**config.mk**
```make
export PLATFORM = asap7
export DESIGN_NAME = stream_demux_flat
export DESIGN_NICKNAME = d
export VERILOG_FILES = /design/src/rtl/stream_demux_pkg.sv /design/src/rtl/stream_demux_if.sv /design/src/rtl/stream_demux_out_reg_slice.sv /design/src/rtl/stream_demux.sv /design/src/flat_wrapper.sv
export SDC_FILE = /design/constraint.sdc
export NUM_CORES = 1
export LEC_CHECK = 0
export BUFFER_PORTS_ARGS = -buffer_cell BUFx3_ASAP7_75t_R
export CAP_MARGIN = 20
export CORE_ASPECT_RATIO = 0.8
export CORE_MARGIN = 2
export CORE_UTILIZATION = 50
export CORNER = WC
export CTS_CLUSTER_SIZE = 24
export DETAILED_ROUTE_END_ITERATION = 7
export PLACE_DENSITY_LB_ADDON = 0.1
export RECOVER_POWER = 25
export SYNTH_ARGS = -nofsm -noshare
export SYNTH_HDL_FRONTEND = slang
export SYNTH_SLANG_ARGS = --single-unit
```
**constraint.sdc**
```tcl
# times in ps, capacitances in fF
create_clock -name clk -period 529 [get_ports clk]
set_clock_uncertainty 15 [all_clocks]
set_input_delay 105.8 -clock clk [delete_from_list [all_inputs] [get_ports clk]]
set_output_delay 105.8 -clock clk [all_outputs]
set_load 10 [all_outputs]
```
**src/rtl/stream_demux_pkg.sv**
```systemverilog
// Shared types and helpers for the stream demultiplexer.
// Optional statistics counters are enabled with DEMUX_STATS_EN.
package demux_pkg;

  typedef enum logic [1:0] {
    IDLE = 2'd0,
    PKT  = 2'd1,
    DROP = 2'd2
  } state_t;

  // Elaboration-time ceil(log2(v)); returns at least 1 for v >= 2.
  function automatic int clog2(input int v);
    int r;
    r = 0;
    for (int i = 0; i < 31; i++) begin
      if ((1 << i) < v) r = i + 1;
    end
    return r;
  endfunction

endpackage

```
**src/rtl/stream_demux_if.sv**
```systemverilog
// Handshake bundle between one producer, the demux and NUM_CH consumers.
// Statistics outputs exist only when DEMUX_STATS_EN is defined.
interface stream_demux_if #(
  parameter int DATA_W = 8,
  parameter int NUM_CH = 8
);
  import demux_pkg::*;

  localparam int SEL_W = clog2(NUM_CH);

  logic              en;
  logic [SEL_W-1:0]  s;
  logic [DATA_W-1:0] in_data;
  logic              in_valid;
  logic              in_last;
  logic              in_ready;
  logic [DATA_W-1:0] out_data;
  logic              out_last;
  logic [NUM_CH-1:0] out_valid;
  logic [NUM_CH-1:0] out_ready;
  logic              busy;
  logic              err_sel;
`ifdef DEMUX_STATS_EN
  logic [31:0]       pkt_cnt;
  logic [15:0]       drop_cnt;

  modport master (
    input  en, s, in_data, in_valid, in_last, out_ready,
    output in_ready, out_data, out_last, out_valid, busy, err_sel,
    output pkt_cnt, drop_cnt
  );

  modport slave (
    output en, s, in_data, in_valid, in_last, out_ready,
    input  in_ready, out_data, out_last, out_valid, busy, err_sel,
    input  pkt_cnt, drop_cnt
  );
`else
  modport master (
    input  en, s, in_data, in_valid, in_last, out_ready,
    output in_ready, out_data, out_last, out_valid, busy, err_sel
  );

  modport slave (
    output en, s, in_data, in_valid, in_last, out_ready,
    input  in_ready, out_data, out_last, out_valid, busy, err_sel
  );
`endif

endinterface

```
**src/rtl/stream_demux_out_reg_slice.sv**
```systemverilog
// One-deep output register: holds {channel, last, data} until the selected
// consumer drains it; load and drain in the same cycle keep full throughput.
module out_reg_slice #(
  parameter int W = 8
) (
  input  logic         clk,
  input  logic         rst,
  input  logic         load,
  input  logic         drain,
  input  logic [W-1:0] d,
  output logic [W-1:0] q,
  output logic         reg_valid,
  output logic         free
);

  assign free = !reg_valid || drain;

  always_ff @(posedge clk or posedge rst) begin
    if (rst) begin
      reg_valid <= 1'b0;
      q         <= '0;
    end else if (load) begin
      reg_valid <= 1'b1;
      q         <= d;
    end else if (drain) begin
      reg_valid <= 1'b0;
    end
  end

endmodule

```
**src/rtl/stream_demux.sv**
```systemverilog
// Registered 1-to-NUM_CH packet demux; route chosen on the first beat, held to the last.
// DEMUX_STATS_EN adds packet and dropped-packet counters.
//
// state | meaning
// IDLE  | between packets; en and s sampled on the next accepted beat
// PKT   | packet in progress, beats follow the latched select
// DROP  | packet with out-of-range select, beats discarded until last
module stream_demux
  import demux_pkg::*;
#(
  parameter int DATA_W = 8,
  parameter int NUM_CH = 8
) (
  input  logic          clk,
  input  logic          rst,
  stream_demux_if.master bus
);

  localparam int SEL_W = clog2(NUM_CH);
  localparam int W     = SEL_W + 1 + DATA_W;
  localparam logic [SEL_W:0] NUM_CH_W = (SEL_W + 1)'(NUM_CH);

  state_t            state, state_d;
  logic [SEL_W-1:0]  sel_q, sel_d;
  logic [SEL_W-1:0]  load_ch;
  logic              load;
  logic              in_ready_c;
  logic              err_d, err_q;
  logic              s_ok;
  logic              drain;
  logic              reg_valid;
  logic              free;
  logic [W-1:0]      word_q;
  logic [SEL_W-1:0]  reg_ch;
  logic [NUM_CH-1:0] out_valid_c;

  assign s_ok = {1'b0, bus.s} < NUM_CH_W;

  always_ff @(posedge clk or posedge rst) begin
    if (rst) begin
      state <= IDLE;
      sel_q <= '0;
      err_q <= 1'b0;
    end else begin
      state <= state_d;
      sel_q <= sel_d;
      err_q <= err_d;
    end
  end

  always_comb begin
    state_d    = state;
    sel_d      = sel_q;
    in_ready_c = 1'b0;
    load       = 1'b0;
    load_ch    = sel_q;
    err_d      = 1'b0;
    unique case (state)
      IDLE: begin
        // Bad selects are swallowed even when the register is full.
        in_ready_c = bus.en && (s_ok ? free : 1'b1);
        if (bus.in_valid && in_ready_c) begin
          if (s_ok) begin
            sel_d   = bus.s;
            load    = 1'b1;
            load_ch = bus.s;
            if (!bus.in_last) state_d = PKT;
          end else begin
            err_d = 1'b1;
            if (!bus.in_last) state_d = DROP;
          end
        end
      end
      PKT: begin
        in_ready_c = free;
        if (bus.in_valid && in_ready_c) begin
          load = 1'b1;
          if (bus.in_last) state_d = IDLE;
        end
      end
      DROP: begin
        in_ready_c = 1'b1;
        if (bus.in_valid && bus.in_last) state_d = IDLE;
      end
      default: state_d = IDLE;
    endcase
  end

  out_reg_slice #(.W(W)) u_slice (
    .clk       (clk),
    .rst       (rst),
    .load      (load),
    .drain     (drain),
    .d         ({load_ch, bus.in_last, bus.in_data}),
    .q         (word_q),
    .reg_valid (reg_valid),
    .free      (free)
  );

  assign reg_ch = word_q[W-1 -: SEL_W];

  // Only the held channel's ready can drain the register.
  always_comb begin
    out_valid_c = '0;
    drain       = 1'b0;
    for (int i = 0; i < NUM_CH; i++) begin
      if (reg_ch == SEL_W'(i)) begin
        out_valid_c[i] = reg_valid;
        drain          = bus.out_ready[i];
      end
    end
  end

  assign bus.in_ready  = in_ready_c;
  assign bus.out_data  = word_q[DATA_W-1:0];
  assign bus.out_last  = word_q[DATA_W];
  assign bus.out_valid = out_valid_c;
  assign bus.busy      = (state == PKT);
  assign bus.err_sel   = err_q;

`ifdef DEMUX_STATS_EN
  logic [31:0] pkt_cnt_q;
  logic [15:0] drop_cnt_q;

  always_ff @(posedge clk or posedge rst) begin
    if (rst) begin
      pkt_cnt_q  <= '0;
      drop_cnt_q <= '0;
    end else begin
      if (load && bus.in_last) pkt_cnt_q <= pkt_cnt_q + 32'd1;
      if (err_d) drop_cnt_q <= drop_cnt_q + 16'd1;
    end
  end

  assign bus.pkt_cnt  = pkt_cnt_q;
  assign bus.drop_cnt = drop_cnt_q;
`endif

endmodule

```
**src/flat_wrapper.sv**
```systemverilog
// flat-port wrapper written by rule: the top's interface ports become plain ports
module stream_demux_flat import demux_pkg::*;
#(
  parameter int DATA_W = 8,
  parameter int NUM_CH = 8
)
  (clk, rst, bus_en, bus_s, bus_in_data, bus_in_valid, bus_in_last, bus_out_ready, bus_in_ready, bus_out_data, bus_out_last, bus_out_valid, bus_busy, bus_err_sel);
  stream_demux_if #(.DATA_W(DATA_W), .NUM_CH(NUM_CH)) bus_i ();
  input  logic clk;
  input  logic rst;
  input wire logic [$bits(bus_i.en)-1:0] bus_en;
  input wire logic [$bits(bus_i.s)-1:0] bus_s;
  input wire logic [$bits(bus_i.in_data)-1:0] bus_in_data;
  input wire logic [$bits(bus_i.in_valid)-1:0] bus_in_valid;
  input wire logic [$bits(bus_i.in_last)-1:0] bus_in_last;
  input wire logic [$bits(bus_i.out_ready)-1:0] bus_out_ready;
  output wire logic [$bits(bus_i.in_ready)-1:0] bus_in_ready;
  output wire logic [$bits(bus_i.out_data)-1:0] bus_out_data;
  output wire logic [$bits(bus_i.out_last)-1:0] bus_out_last;
  output wire logic [$bits(bus_i.out_valid)-1:0] bus_out_valid;
  output wire logic [$bits(bus_i.busy)-1:0] bus_busy;
  output wire logic [$bits(bus_i.err_sel)-1:0] bus_err_sel;
  assign bus_i.en = bus_en;
  assign bus_i.s = bus_s;
  assign bus_i.in_data = bus_in_data;
  assign bus_i.in_valid = bus_in_valid;
  assign bus_i.in_last = bus_in_last;
  assign bus_i.out_ready = bus_out_ready;
  assign bus_in_ready = bus_i.in_ready;
  assign bus_out_data = bus_i.out_data;
  assign bus_out_last = bus_i.out_last;
  assign bus_out_valid = bus_i.out_valid;
  assign bus_busy = bus_i.busy;
  assign bus_err_sel = bus_i.err_sel;
  stream_demux #(.DATA_W(DATA_W), .NUM_CH(NUM_CH)) u_core (.clk(clk), .rst(rst), .bus(bus_i));
endmodule
```
**asap7_excerpts/config.mk**
```make
# From asap7/config.mk (excerpt)
# The design's config.mk overrides what is set with ?=.
export DONT_USE_CELLS          = *x1p*_ASAP7* *xp*_ASAP7*
export DONT_USE_CELLS          += SDF* ICG*
export IO_PLACER_H             ?= M4
export IO_PLACER_V             ?= M5
export PLACE_DENSITY ?= 0.60
export MIN_ROUTING_LAYER       ?= M2
export MIN_CLK_ROUTING_LAYER   ?= M4
export MAX_ROUTING_LAYER       ?= M7
```
**asap7_excerpts/tech.lef**
```lef
# From asap7/lef/asap7_tech_1x_201209.lef (excerpt)
LAYER M2
  TYPE ROUTING ;
  DIRECTION HORIZONTAL ;
  WIDTH 0.018 ;
  PITCH 0.045 0.036 ;
END M2
LAYER M3
  TYPE ROUTING ;
  DIRECTION VERTICAL ;
  PITCH 0.036 ;
  WIDTH 0.018 ;
END M3
LAYER M4
  TYPE ROUTING ;
  DIRECTION HORIZONTAL ;
  PITCH 0.048 ;
  WIDTH 0.024 ;
END M4
LAYER M5
  TYPE ROUTING ;
  DIRECTION VERTICAL ;
  PITCH 0.048 ;
  WIDTH 0.024 ;
END M5
LAYER M6
  TYPE ROUTING ;
  DIRECTION HORIZONTAL ;
  PITCH 0.064 ;
  WIDTH 0.032 ;
END M6
LAYER M7
  TYPE ROUTING ;
  DIRECTION VERTICAL ;
  PITCH 0.064 ;
  WIDTH 0.032 ;
  TYPE ROUTING ;
  DIRECTION VERTICAL ;
END M7
# From asap7/lef/asap7sc7p5t_28_R_1x_220121a.lef (excerpt)
SITE asap7sc7p5t
  CLASS CORE ;
  SIZE 0.054 BY 0.270 ;
END asap7sc7p5t
```
**asap7_excerpts/setRC.tcl**
```tcl
# From asap7/setRC.tcl (excerpt)
# kohm/um and fF/um, for estimates until the routed wires are extracted.
set_layer_rc -layer M2 -resistance 4.62311E-02 -capacitance 1.84542E-01
set_layer_rc -layer M3 -resistance 3.63251E-02 -capacitance 1.53955E-01
set_layer_rc -layer M4 -resistance 2.03083E-02 -capacitance 1.89434E-01
set_layer_rc -layer M5 -resistance 1.93005E-02 -capacitance 1.71593E-01
set_layer_rc -layer M6 -resistance 1.18619E-02 -capacitance 1.76146E-01
set_layer_rc -layer M7 -resistance 1.25311E-02 -capacitance 1.47030E-01
set_wire_rc -signal -resistance 3.23151E-02 -capacitance 1.73323E-01
set_wire_rc -clock -resistance 5.13971E-02 -capacitance 1.44549E-01
```
**asap7_excerpts/cells.lib**
```liberty
/* An excerpt, not the whole library; the values are those that the flow read. It holds, for a
   selection of cell families, the type with the most total area after synthesis of the first run.
   It also covers part of the worst setup path after layout of the first run. Delay tables are given
   for some arcs of that path. Of an arc's conditions, only those that set its delay on the path are
   kept. Units and nominal conditions, the same in each file, are given once. Other cells,
   attributes and tables are omitted. */
/* asap7/lib/NLDM/asap7sc7p5t_AO_RVT_SS_nldm_211120.lib.gz */
library (asap7sc7p5t_AO_RVT_SS_nldm_211120) {
  delay_model : table_lookup;
  capacitive_load_unit (1,ff);
  leakage_power_unit : "1pW";
  time_unit : "1ps";
  voltage_unit : "1V";
  nom_temperature : 100;
  nom_voltage : 0.63;
  operating_conditions (PVT_0P63V_100C) {
    process : 1;
    temperature : 100;
    voltage : 0.63;
  }
  lu_table_template (delay_template_7x7_x1) {
    variable_1 : input_net_transition;
    variable_2 : total_output_net_capacitance;
  }
  cell (AOI211x1_ASAP7_75t_R) {
    area : 0.17496;
    pin (Y) {
      direction : output;
      function : "(!A1 * !B * !C) + (!A2 * !B * !C)";
      timing () {
        related_pin : "A1";
        timing_sense : negative_unate;
        timing_type : combinational;
        cell_fall (delay_template_7x7_x1) {
          index_1 ("5, 10, 20, 40, 80, 160, 320");
          index_2 ("0.72, 1.44, 2.88, 5.76, 11.52, 23.04, 46.08");
          values ( \
            "20.0513, 26.5574, 39.3352, 64.6079, 114.926, 215.311, 415.942", \
            "21.3369, 27.8431, 40.6464, 65.9334, 116.217, 216.664, 417.283", \
            "23.917, 30.4087, 43.3054, 68.5675, 118.867, 219.301, 419.899", \
            "29.0513, 35.7462, 48.6161, 73.9277, 124.267, 224.725, 425.278", \
            "37.3267, 45.2822, 59.1194, 84.3061, 134.562, 235.325, 435.829", \
            "50.3652, 59.7646, 76.7004, 105.448, 156.728, 257.14, 457.487", \
            "69.8661, 82.2833, 103.992, 139.109, 197.706, 300.8, 500.796" \
          );
        }
      }
    }
    pin (A1) {
      direction : input;
      capacitance : 0.760731;
    }
    pin (A2) {
      direction : input;
      capacitance : 0.842862;
    }
    pin (B) {
      direction : input;
      capacitance : 0.820116;
    }
    pin (C) {
      direction : input;
      capacitance : 0.904409;
    }
  }
}
/* asap7/lib/NLDM/asap7sc7p5t_INVBUF_RVT_SS_nldm_220122.lib.gz */
library (asap7sc7p5t_INVBUF_RVT_SS_nldm_211120) {
  cell (INVx1_ASAP7_75t_R) {
    area : 0.04374;
    leakage_power () {
      value : 707.158;
    }
    pin (Y) {
      direction : output;
      function : "!A";
    }
    pin (A) {
      direction : input;
      capacitance : 0.578766;
    }
  }
}
/* asap7/lib/NLDM/asap7sc7p5t_OA_RVT_SS_nldm_211120.lib.gz */
library (asap7sc7p5t_OA_RVT_SS_nldm_211120) {
  lu_table_template (delay_template_7x7_x1) {
    variable_1 : input_net_transition;
    variable_2 : total_output_net_capacitance;
  }
  cell (OA21x2_ASAP7_75t_R) {
    area : 0.10206;
    leakage_power () {
      value : 2495.68;
    }
    pin (Y) {
      direction : output;
      function : "(A1 * B) + (A2 * B)";
      timing () {
        related_pin : "B";
        timing_sense : positive_unate;
        timing_type : combinational;
        when : "(A1 * !A2)";
        cell_rise (delay_template_7x7_x1) {
          index_1 ("5, 10, 20, 40, 80, 160, 320");
          index_2 ("1.44, 2.88, 5.76, 11.52, 23.04, 46.08, 92.16");
          values ( \
            "31.3748, 37.1879, 47.3201, 66.2706, 103.404, 177.302, 324.842", \
            "32.7354, 38.5181, 48.6489, 67.6206, 104.745, 178.646, 326.18", \
            "35.238, 41.0318, 51.1656, 70.1338, 107.277, 181.18, 328.713", \
            "40.1875, 45.9779, 56.11, 75.0625, 112.223, 186.125, 333.661", \
            "48.4416, 54.4008, 64.7197, 83.7389, 120.904, 194.813, 342.381", \
            "60.4605, 66.692, 77.1917, 96.3661, 133.995, 207.638, 355.171", \
            "77.876, 84.6309, 95.6108, 115.022, 152.373, 226.569, 374.313" \
          );
        }
      }
    }
    pin (A1) {
      direction : input;
      capacitance : 0.513005;
    }
    pin (A2) {
      direction : input;
      capacitance : 0.542924;
    }
    pin (B) {
      direction : input;
      capacitance : 0.531608;
    }
  }
}
/* asap7/lib/NLDM/asap7sc7p5t_SEQ_RVT_SS_nldm_220123.lib */
library (asap7sc7p5t_SEQ_RVT_SS_nldm_220123) {
  cell (DFFASRHQNx1_ASAP7_75t_R) {
    area : 0.37908;
    leakage_power () {
      value : 4004.39;
    }
    pin (QN) {
      direction : output;
      function : "IQN";
    }
    pin (CLK) {
      direction : input;
      capacitance : 0.433982;
    }
    pin (D) {
      direction : input;
      capacitance : 0.527811;
    }
    pin (RESETN) {
      direction : input;
      capacitance : 0.704025;
    }
    pin (SETN) {
      direction : input;
      capacitance : 1.02641;
    }
    ff (IQN,IQNN) {
      clear : "!SETN";
      clocked_on : "CLK";
      next_state : "!D";
      preset : "!RESETN";
    }
  }
}
/* asap7/lib/NLDM/asap7sc7p5t_SIMPLE_RVT_SS_nldm_211120.lib.gz */
library (asap7sc7p5t_SIMPLE_RVT_SS_nldm_211120) {
  cell (AND3x1_ASAP7_75t_R) {
    area : 0.08748;
    leakage_power () {
      value : 1507.8;
    }
    pin (Y) {
      direction : output;
      function : "(A * B * C)";
    }
    pin (A) {
      direction : input;
      capacitance : 0.548668;
    }
    pin (B) {
      direction : input;
      capacitance : 0.511133;
    }
    pin (C) {
      direction : input;
      capacitance : 0.510343;
    }
  }
  cell (NAND2x1_ASAP7_75t_R) {
    area : 0.08748;
    leakage_power () {
      value : 1019.9;
    }
    pin (Y) {
      direction : output;
      function : "(!A) + (!B)";
    }
    pin (A) {
      direction : input;
      capacitance : 0.924899;
    }
    pin (B) {
      direction : input;
      capacitance : 0.924444;
    }
  }
}
```
* Cells and area after synthesis of the first run, for the excerpt's cell types
** Cells by type
- DFFASRHQNx1 :: count 17, total area 6.444 sq um
- AND3x1 :: count 14, total area 1.225 sq um
- OA21x2 :: count 11, total area 1.123 sq um
- NAND2x1 :: count 12, total area 1.050 sq um
- INVx1 :: count 19, total area 0.831 sq um
- AOI211x1 :: count 1, total area 0.175 sq um
- other types (21) :: count 47, total area 4.753 sq um
- all cells :: count 121, total area 15.601 sq um

* Slew, load and delay along the final worst setup path of the first run
Loads are pin plus wire capacitance. Wire resistance can move a delay away from a plain table lookup.
** Start of the path
- Path type :: register to output
- Launch clock arrival :: 63.7 ps
** Arc by arc
- DFFASRHQNx1 :: arc CLK->QN, edge in and out rise->fall, input wire delay 0.0 ps, input transition 42.9 ps, fanout 7, load capacitance 4.50 fF, arc delay 128.6 ps
- BUFx3 :: arc A->Y, edge in and out fall->fall, input wire delay 0.4 ps, input transition 78.7 ps, fanout 1, load capacitance 1.60 fF, arc delay 47.6 ps
- INVx2 :: arc A->Y, edge in and out fall->rise, input wire delay 0.3 ps, input transition 16.0 ps, fanout 2, load capacitance 1.25 fF, arc delay 12.4 ps
- AO21x1 :: arc A1->Y, edge in and out rise->rise, input wire delay 0.0 ps, input transition 13.5 ps, fanout 1, load capacitance 0.91 fF, arc delay 28.0 ps
- AOI211x1 :: arc A1->Y, edge in and out rise->fall, input wire delay 0.1 ps, input transition 19.8 ps, fanout 2, load capacitance 2.53 fF, arc delay 40.0 ps
- NAND3x1 :: arc A->Y, edge in and out fall->rise, input wire delay 0.3 ps, input transition 63.8 ps, fanout 2, load capacitance 1.26 fF, arc delay 35.9 ps
- OA21x2 :: arc B->Y, edge in and out rise->rise, input wire delay 0.1 ps, input transition 39.2 ps, fanout 1, load capacitance 1.25 fF, arc delay 39.2 ps
- BUFx6f :: arc A->Y, edge in and out rise->rise, input wire delay 0.1 ps, input transition 19.6 ps, fanout 1, load capacitance 10.19 fF, arc delay 34.2 ps
** End of the path
- Arrival :: 432.0 ps
- Data required time :: 408.2 ps
- Setup slack :: -23.8 ps

==> impl_metrics.ini, run 1 <==
[placed_design]
numPortBuffers = 42
dpl_cell_area_um2 = 19.96
dp_cells = 203
gp_congestion = 0.4966
hpwlAfterDp_um = 283.5

[sta]
slew_violations = 0
setup_ws_ps = -23.76
worst_pin_slew_ps = 219.7
timing.hold.ws_ps = 52.13
setup_viol = 1
period_minus_slack_ps = 552.8
finalCritPeriodShare_pct = 104.5
fin_setup_tns_ps = -23.76
max_freq_mhz = 1809
hold_viol = 0
slew_headroom_pct = 31.34
rsz0062_at_grt = yes

[synthesis]
synth.distinct_cells = 27
synth-seq-cells = 17
yosys_most_used_dff = DFFASRHQNx1
syn_inst = 121
synth_top_area_share_pct = 41.31
synth.area.top_cells = DFFASRHQNx1 41%, AND3x1 7.9%, OA21x2 7.2%, NAND2x1 6.7%, INVx1 5.3%
avgSynthCellArea_um2 = 0.1289
synthArstFlopShare_pct = 100.0
yosysSeqAreaShare_pct = 41.31
synth_top_area_cell = DFFASRHQNx1
yosys_warnings = 1
synth_area_um2 = 15.60

[worst_setup_path]
cp_max_fo = 7
worstSetupStartpointType = flip-flop
cp-end-kind = output pin
crit_arrival_ps = 432
critPathKind = reg -> out
reg2reg_depth = 5
required_ps = 408

[clock_network]
htreeDepth = 1
insertion_delay_ps = 64
numCtsBuffers = 3
cts_sinks = 17
clockBufferDepth = 2
root_buffer = BUFx2
cts_tree = done
clk_pin_slew_ps = 43

[layout]
final_nets = 204
final_core_util_pct = 73.48
area_growth_syn_to_layout_pct = 33.08
drive_gt1_share_pct = 43.02
instances_no_fill = 213
antenna_cells = 0
final_area_um2 = 20.76

[drt]
routed_wl_um = 343
vias = 1222
first_pass_iters = 3
drcViolationCount = 0
ant_nets = 0
initialDrtViolationCount = 43
wl_m3_um = 161
via_per_inst = 5.737
wl_m2_um = 117
wl_per_cell_um = 1.610
routed-wl-m4_um = 38

[pwr]
powerDensity_nw_per_um2 = 12010
p_leak_nw = 212.4
vdd_drop_max_mv = 2.530

[floorplan]
core_area_um2 = 28.26
row_count = 17
die_w_um = 10.25
die_h_um = 8.996
io_pins = 44
die_area_um2 = 92.16
start_util_pct = 55.21

[flow_run]
max-cap-violations = 0

[global_routing]
grt_overflow = 0
grt_pass1_wl_um = 539
grt_pass1_vias = 1128
grt_max_degree = 25
grt_usage_pct = 4.610

[min_path]
hold_depth = 2
hold_path.class = in -> reg

[outcome]
outcome = finished with violations
violations = setup timing
final timing paths:
kind	start	end	slack, ps
min	bus_in_data[2]	u_core.u_slice.q[2]$_DFFE_PP0P_	52
max	u_core.u_slice.q[10]$_DFFE_PP0P_	bus_in_ready	-24
min reg2reg	u_core.u_slice.q[5]$_DFFE_PP0P_	u_core.u_slice.q[5]$_DFFE_PP0P_	86
min in group asynchronous	rst	u_core.u_slice.reg_valid$_DFFE_PP0P_	76
max in group asynchronous	rst	u_core.u_slice.q[10]$_DFFE_PP0P_	376
max reg2reg	u_core.u_slice.q[10]$_DFFE_PP0P_	u_core.u_slice.q[6]$_DFFE_PP0P_	50
cell usage in the layout (no fill, tap or decap):
cell	instances
BUFx2	13
INVx2	1
OA21x2	11
TIELOx1	1
AO21x2	3
TIEHIx1	17
BUFx6f	1
OAI21x1	2
AND4x1	3
AOI21x1	7
INVx5	1
AND2x2	2
DFFASRHQNx1	17
BUFx3	42
NAND2x1	12
OR4x1	1
OA211x2	1
NOR2x1	2
INVx1	19
AND2x4	1
AO31x2	1
AO21x1	4
NAND3x1	1
AND3x1	14
OR3x1	1
AOI211x1	1
layout make-up:
type                       instances  area [µm²]
sequential                        17       6.444
fill                             153       7.494
timing repair buffer              52       4.476
multi-input combinational         67       6.780
inverter                          21      0.9914
clock buffer                       4      0.2916
tie                               18      0.7873
tap                               34      0.9914
where the power goes:
part | switching (mW) | total [mW] | internal, mW
registers | 0.0140 | 0.0673 | 0.0532
logic | 0.103 | 0.168 | 0.0645
clock network | 0.00850 | 0.0145 | 0.00598
total | 0.125 | 0.249 | 0.124
synthesized netlist by cell type (2+ instances only):
master,n
AO21x1,4
AND4x1,3
BUFx2,9
AND2x2,2
AO21x2,3
BUFx3,3
DFFASRHQNx1,17
NOR2x1,2
AOI21x1,7
OA21x2,11
INVx1,19
NAND2x1,12
AND3x1,14
OAI21x1,2
sequential cells by signal, summed over array words and instances (netlist names):
signal,cells
u_core.state,1
u_core.sel_q,3
u_core.u_slice.reg_valid,1
u_core.u_slice.q,12
logic make-up after synthesis:
family / after synthesis / synth area share (%)
AOI/OAI and AO/OA: 30 / 21.50
buffers and inverters: 35 / 14.67
DFF: 17 / 41.31
other: 2 / 0.5607
and+or+nand+nor: 37 / 21.96
per-layer routing:
layer  track usage (%)  vias to the layer above  part of all wire (%)
M1                   -                      480                     -
M2               9.181                      636                    34
M3               8.881                       81                    47
M4               2.543                       25                    11
M5               2.001                        0                   7.3
M6                   0                        0                     0
M7                   0                        -                     0
through the flow:
stage / total power [mW] / worst slack (ps)
after floorplan: 0.2075 / 3.797
after global placement: 0.2267 / 39.63
after detailed placement: 0.2290 / 31.56
after CTS: 0.2478 / -20.34
after global routing: 0.2583 / -38.40
final: 0.2493 / -23.76
timing repair:
item                       in CTS  in global routing
pin swaps                       1                  5
gates resized for setup         3                  0
setup endpoints to repair       1                  2
setup buffers                   3                  3
hold buffers                    0                  0
critical path: stages, from the launching register on:
cell and delay, ps:
DFFASRHQNx1 129, BUFx3 48, INVx2 12, AO21x1 28
AOI211x1 40, NAND3x1 36, OA21x2 39, BUFx6f 34
Note: power is estimated with default switching activity, not from simulation.
==> run 2: changes to the inputs <==
--- a/config.mk
+++ b/config.mk
@@ -7,7 +7,7 @@
 export LEC_CHECK = 0
 export BUFFER_PORTS_ARGS = -buffer_cell BUFx3_ASAP7_75t_R
 export CAP_MARGIN = 20
-export CORE_ASPECT_RATIO = 0.8
+export CORE_ASPECT_RATIO = 1.75
 export CORE_MARGIN = 2
 export CORE_UTILIZATION = 50
 export CORNER = WC
==> run 2 against run 1 <==
Wire length fell by 1.2%; maximum frequency fell by 0.34%; global-route usage fell by 0.16 points; sequential power barely moved; core utilization fell by 0.55 points; via count fell by 2.2%; critical path depth fell by 1; highest routed layer unchanged; design area rose by 2.5%; non-clock buffer count fell by 1; the flow still finishes with violations (setup timing); worst hold slack got worse by 9.1 ps; total power rose by 0.27%.
==> impl_metrics.ini, run 2 (synthesis gave the netlist of run 1 again) <==
[drt]
initialDrtViolationCount = 44
drcViolationCount = 0
first_pass_iters = 2
wl_per_cell_um = 1.474
via_per_inst = 5.196
routed_wl_um = 339
vias = 1195
ant_nets = 0

[worst_setup_path]
max_stage_delay_ps = 130
cp-end-kind = output pin
cp_max_fo = 7
crit_arrival_ps = 434
critPathKind = reg -> out
required_ps = 408
path_cells = NAND2x1 -> OA211x2 -> OR3x1 -> NAND3x1 -> OA21x2 -> BUFx6f
worstSetupStartpointType = flip-flop
cp_slowest_cell = DFFASRHQNx1

[layout]
fillerInstances = 173
register_area_um2 = 6.444
final_core_util_pct = 72.93
drive_gt1_share_pct = 42.70
final_nets = 203
top_regs = u_core.u_slice.q: 12 flops, u_core.sel_q: 3 flops
multiInputGateArea_um2 = 6.780
largest_reg_flops = 12
largest_register = u_core.u_slice.q
area_growth_syn_to_layout_pct = 36.45
layout.cells.most_common = BUFx3
mostFrequentLayoutCells = 41 x BUFx3, 19 x INVx1, 17 x DFFASRHQNx1, 17 x TIEHIx1, 14 x AND3x1
antenna_cells = 0

[pwr]
powerDensity_nw_per_um2 = 11740
p_leak_nw = 214.2
combPwrFrac_pct = 66.8
p_int_mw = 0.1232
vdd_drop_max_mv = 3.639
switchingPower_mw = 0.1265
switching_share_pct = 50.62
seqPwrFrac_pct = 26.9
clkPwrFrac_pct = 6.3

[clock_network]
clockBufferDepth = 2
root_buffer = BUFx2
cts_hold_buf = 0
insertion_delay_ps = 69
cts_tree = done
htreeDepth = 1
clk_pin_slew_ps = 54
cts_sinks = 17
numCtsBuffers = 3

[placed_design]
numPortBuffers = 42
hpwlAfterDp_um = 286.7
gp_congestion = 0.5320
dpl_worst_slack_ps = 31.69

[sta]
rsz0062_at_grt = yes
fin_setup_tns_ps = -25.63
hold_viol = 0
setup_viol = 1
slew_headroom_pct = 31.57
setup_ws_ps = -25.63
period_minus_slack_ps = 554.6
worst_pin_slew_ps = 219.0
max_freq_mhz = 1803
timing.hold.ws_ps = 43.03
finalCritPeriodShare_pct = 104.8
slew_violations = 0

[floorplan]
row_count = 26
die_h_um = 11.39
start_util_pct = 53.45
die_w_um = 8.222
die_area_um2 = 93.64
core_area_um2 = 29.19
io_pins = 44

[global_routing]
grt_pass1_wl_um = 542
grt_max_degree = 25
grt_pass1_vias = 1232
grt_overflow = 0
grt_usage_pct = 4.453

[outcome]
violations = setup timing
outcome = finished with violations

[flow_run]
max-cap-violations = 0

[min_path]
hold_path.class = in -> reg
run 2: timing repair:
item / in CTS / in global routing
gates resized for setup: 3 / 3
setup buffers: 4 / 1
endpoints found under the setup margin: 1 / 2
pin swaps: 2 / 0
gates cloned: 0 / 0
run 2: layout make-up:
class	count	area share, %
clock buffer	3	1.027
clock inverter	1	0.4110
inverter	21	4.658
multi-input combinational	67	31.85
sequential	17	30.27
tap	52	7.123
tie	18	3.699
timing repair buffer	51	20.96
run 2: power groups by stage:
| stage | sequential [mW] | clock, mW | combinational (mW) |
|---|---|---|---|
| floorplan | 0.0651 | 0 | 0.142 |
| global placement | 0.0682 | 0 | 0.159 |
| detailed placement | 0.0687 | 0 | 0.160 |
| CTS | 0.0673 | 0.0156 | 0.166 |
| global route | 0.0684 | 0.0166 | 0.174 |
| finish | 0.0673 | 0.0157 | 0.167 |
run 2: path summary, 6_finish.rpt:
path	from	endpoint	slack (ps)	cells after the start
max reg2reg	u_core.u_slice.q[10]$_DFFE_PP0P_	u_core.u_slice.q[7]$_DFFE_PP0P_	36	7
min in group asynchronous	rst	u_core.u_slice.q[0]$_DFFE_PP0P_	67	2
min reg2reg	u_core.u_slice.q[1]$_DFFE_PP0P_	u_core.u_slice.q[1]$_DFFE_PP0P_	86	2
min	bus_in_data[1]	u_core.u_slice.q[1]$_DFFE_PP0P_	43	2
max	u_core.u_slice.q[10]$_DFFE_PP0P_	bus_in_ready	-26	6
max in group asynchronous	rst	u_core.sel_q[2]$_DFF_PP0_	380	2
run 2: through the flow:
stage / std cells / area, µm² / total power [mW]
floorplan: 137 / 16.30 / 0.2075
global placement: 221 / 20.48 / 0.2267
detailed placement: 221 / 20.48 / 0.2285
CTS: 229 / 21.16 / 0.2489
global route: 230 / 21.29 / 0.2588
finish: 230 / 21.29 / 0.2500
run 2: critical path: cells and delay by family, from the launching register on:
family,cells,cell delay (ps)
buffers and inverters,1,34
AO/OA/AOI/OAI,2,94
flip-flops,1,130
AND/OR/NAND/NOR,3,107
run 2: per-layer routing:
metal  vias to the layer above  wire (µm)  global-route usage [%]
M1                         478          -                       -
M2                         634        105                   7.024
M3                          54        170                   9.541
M4                          29         32                   2.626
M5                           0         31                   2.578
M6                           0          0                       0
M7                           -          0                       0
==> run 3: changes to the inputs <==
--- a/config.mk
+++ b/config.mk
@@ -13,8 +13,10 @@
 export CORNER = WC
 export CTS_CLUSTER_SIZE = 24
 export DETAILED_ROUTE_END_ITERATION = 7
+export HOLD_SLACK_MARGIN = 10.0
 export PLACE_DENSITY_LB_ADDON = 0.1
 export RECOVER_POWER = 25
+export SETUP_SLACK_MARGIN = 20.0
 export SYNTH_ARGS = -nofsm -noshare
 export SYNTH_HDL_FRONTEND = slang
 export SYNTH_SLANG_ARGS = --single-unit
==> run 3 against run 2 <==
The run still ends with setup timing unresolved; sequential cell count did not move; worst hold slack improved by 4.1 ps; wire length down 1.2%; sequential share of layout area is 0.29 points lower; via count down 1.6%; die area unchanged; first-iteration DRC count shrank 14%; clock power is 3% lower; global-route usage is essentially flat; critical path depth unchanged; maximum frequency up 0.54%; critical path type unchanged; largest cell class unchanged.
==> impl_metrics.ini, run 3 (synthesis gave the netlist of run 1 again) <==
[drt]
wl_per_cell_um = 1.457
via_per_inst = 5.113
ant_nets = 0
vias = 1176
drcViolationCount = 0
routed_wl_um = 335
first_pass_iters = 3
initialDrtViolationCount = 38

[layout]
final_core_util_pct = 73.63
drive_gt1_share_pct = 43.26
top_regs = u_core.u_slice.q: 12 flops, u_core.sel_q: 3 flops
mostFrequentLayoutCells = 41 x BUFx3, 19 x INVx1, 17 x DFFASRHQNx1, 17 x TIEHIx1, 14 x AND3x1
antenna_cells = 0
final_nets = 203
layout.cells.most_common = BUFx3
largest_reg_flops = 12
fillerInstances = 171
area_growth_syn_to_layout_pct = 37.75
largest_register = u_core.u_slice.q

[global_routing]
grt_overflow = 0
grt_pass1_wl_um = 547
grt_pass1_vias = 1185
grt_max_degree = 25
grt_usage_pct = 4.476

[floorplan]
row_count = 26
io_pins = 44
die_area_um2 = 93.64
core_area_um2 = 29.19
die_h_um = 11.39
die_w_um = 8.222
start_util_pct = 53.45

[sta]
finalCritPeriodShare_pct = 104.3
setup_viol = 1
setup_ws_ps = -22.65
period_minus_slack_ps = 551.7
slew_headroom_pct = 33.34
fin_setup_tns_ps = -22.65
hold_viol = 0
slew_violations = 0
timing.hold.ws_ps = 47.16
max_freq_mhz = 1813
rsz0062_at_grt = yes
worst_pin_slew_ps = 213.3

[clock_network]
htreeDepth = 1
clk_pin_slew_ps = 51
cts_tree = done
root_buffer = BUFx2
clockBufferDepth = 2
cts_sinks = 17
numCtsBuffers = 3
insertion_delay_ps = 67

[placed_design]
gp_congestion = 0.5327
hpwlAfterDp_um = 292.1
numPortBuffers = 42

[flow_run]
max-cap-violations = 0

[outcome]
violations = setup timing
outcome = finished with violations

[pwr]
switching_share_pct = 50.48
power_mw = 0.2534
clkPwrFrac_pct = 6.0
seqPwrFrac_pct = 26.4
p_leak_nw = 217.2
powerDensity_nw_per_um2 = 11790
switchingPower_mw = 0.1279
combPwrFrac_pct = 67.5
p_int_mw = 0.1253
vdd_drop_max_mv = 3.988

[min_path]
hold_path.class = in -> reg

[worst_setup_path]
required_ps = 408
worstSetupStartpointType = flip-flop
cp_max_fo = 6
ff2ff_setup_slack_ps = 14
critPathKind = reg -> out
cp-end-kind = output pin
crit_arrival_ps = 431
## run 3: changes by cell type in the layout (fill, tap and decap cells not counted)
cell	previous run	this run
NAND3x2	0	1
BUFx6f	2	3
BUFx2	11	10
NAND3x1	1	0
## run 3: path summary, 6_finish.rpt
path                                                  start                              end  cells after the start
setup / recovery           u_core.u_slice.q[10]$_DFFE_PP0P_                     bus_in_ready                      6
hold / removal                               bus_in_data[2]  u_core.u_slice.q[2]$_DFFE_PP0P_                      2
setup reg to reg           u_core.u_slice.q[10]$_DFFE_PP0P_  u_core.u_slice.q[6]$_DFFE_PP0P_                      6
hold reg to reg             u_core.u_slice.q[6]$_DFFE_PP0P_  u_core.u_slice.q[6]$_DFFE_PP0P_                      2
max in group asynchronous                               rst  u_core.u_slice.q[6]$_DFFE_PP0P_                      2
min in group asynchronous                               rst        u_core.sel_q[0]$_DFF_PP0_                      2
## run 3: metal layers
metal	track usage [%]	up-vias	routed length, µm
M1	-	478	-
M2	7.761	591	104
M3	9.973	82	171
M4	2.144	25	35
M5	1.778	0	24
M6	0	0	0
M7	0	-	0
## run 3: power by group through the flow
stage / clock network, mW / registers (mW) / logic [mW]
floorplan: 0 / 0.0651 / 0.144
global placement: 0 / 0.0677 / 0.161
detailed placement: 0 / 0.0683 / 0.163
CTS: 0.0155 / 0.0672 / 0.171
global route: 0.0163 / 0.0682 / 0.178
finish: 0.0153 / 0.0670 / 0.171
## run 3: final cells by class
type | count | area (µm²) | area share (%)
clock buffer | 3 | 0.2187 | 1.018
clock inverter | 1 | 0.08748 | 0.4071
inverter | 21 | 0.9914 | 4.613
multi-input combinational | 67 | 6.911 | 32.16
sequential | 17 | 6.444 | 29.99
tap | 52 | 1.516 | 7.056
tie | 18 | 0.7873 | 3.664
timing repair buffer | 51 | 4.534 | 21.10
## run 3: timing repair
action	CTS	global route
pin swaps	13	13
setup endpoints to repair	1	12
hold buffers	0	0
setup buffers	4	1
gates resized for setup	9	0
## run 3: worst max-delay path, stage by stage (launching register included)
cell and delay (ps):
DFFASRHQNx1 124, NAND2x1 22, OA211x2 54, OR3x1 61, NAND3x2 30, OA21x2 38
BUFx6f 34
## run 3: stage by stage
stage | std cells | instance area, µm² | setup slack (ps)
after floorplan | 137 | 16.43 | 23.10
after global placement | 221 | 20.62 | 39.17
after detailed placement | 221 | 20.62 | 32.51
after CTS | 229 | 21.43 | -24.48
after global routing | 230 | 21.49 | -37.30
final | 230 | 21.49 | -22.65
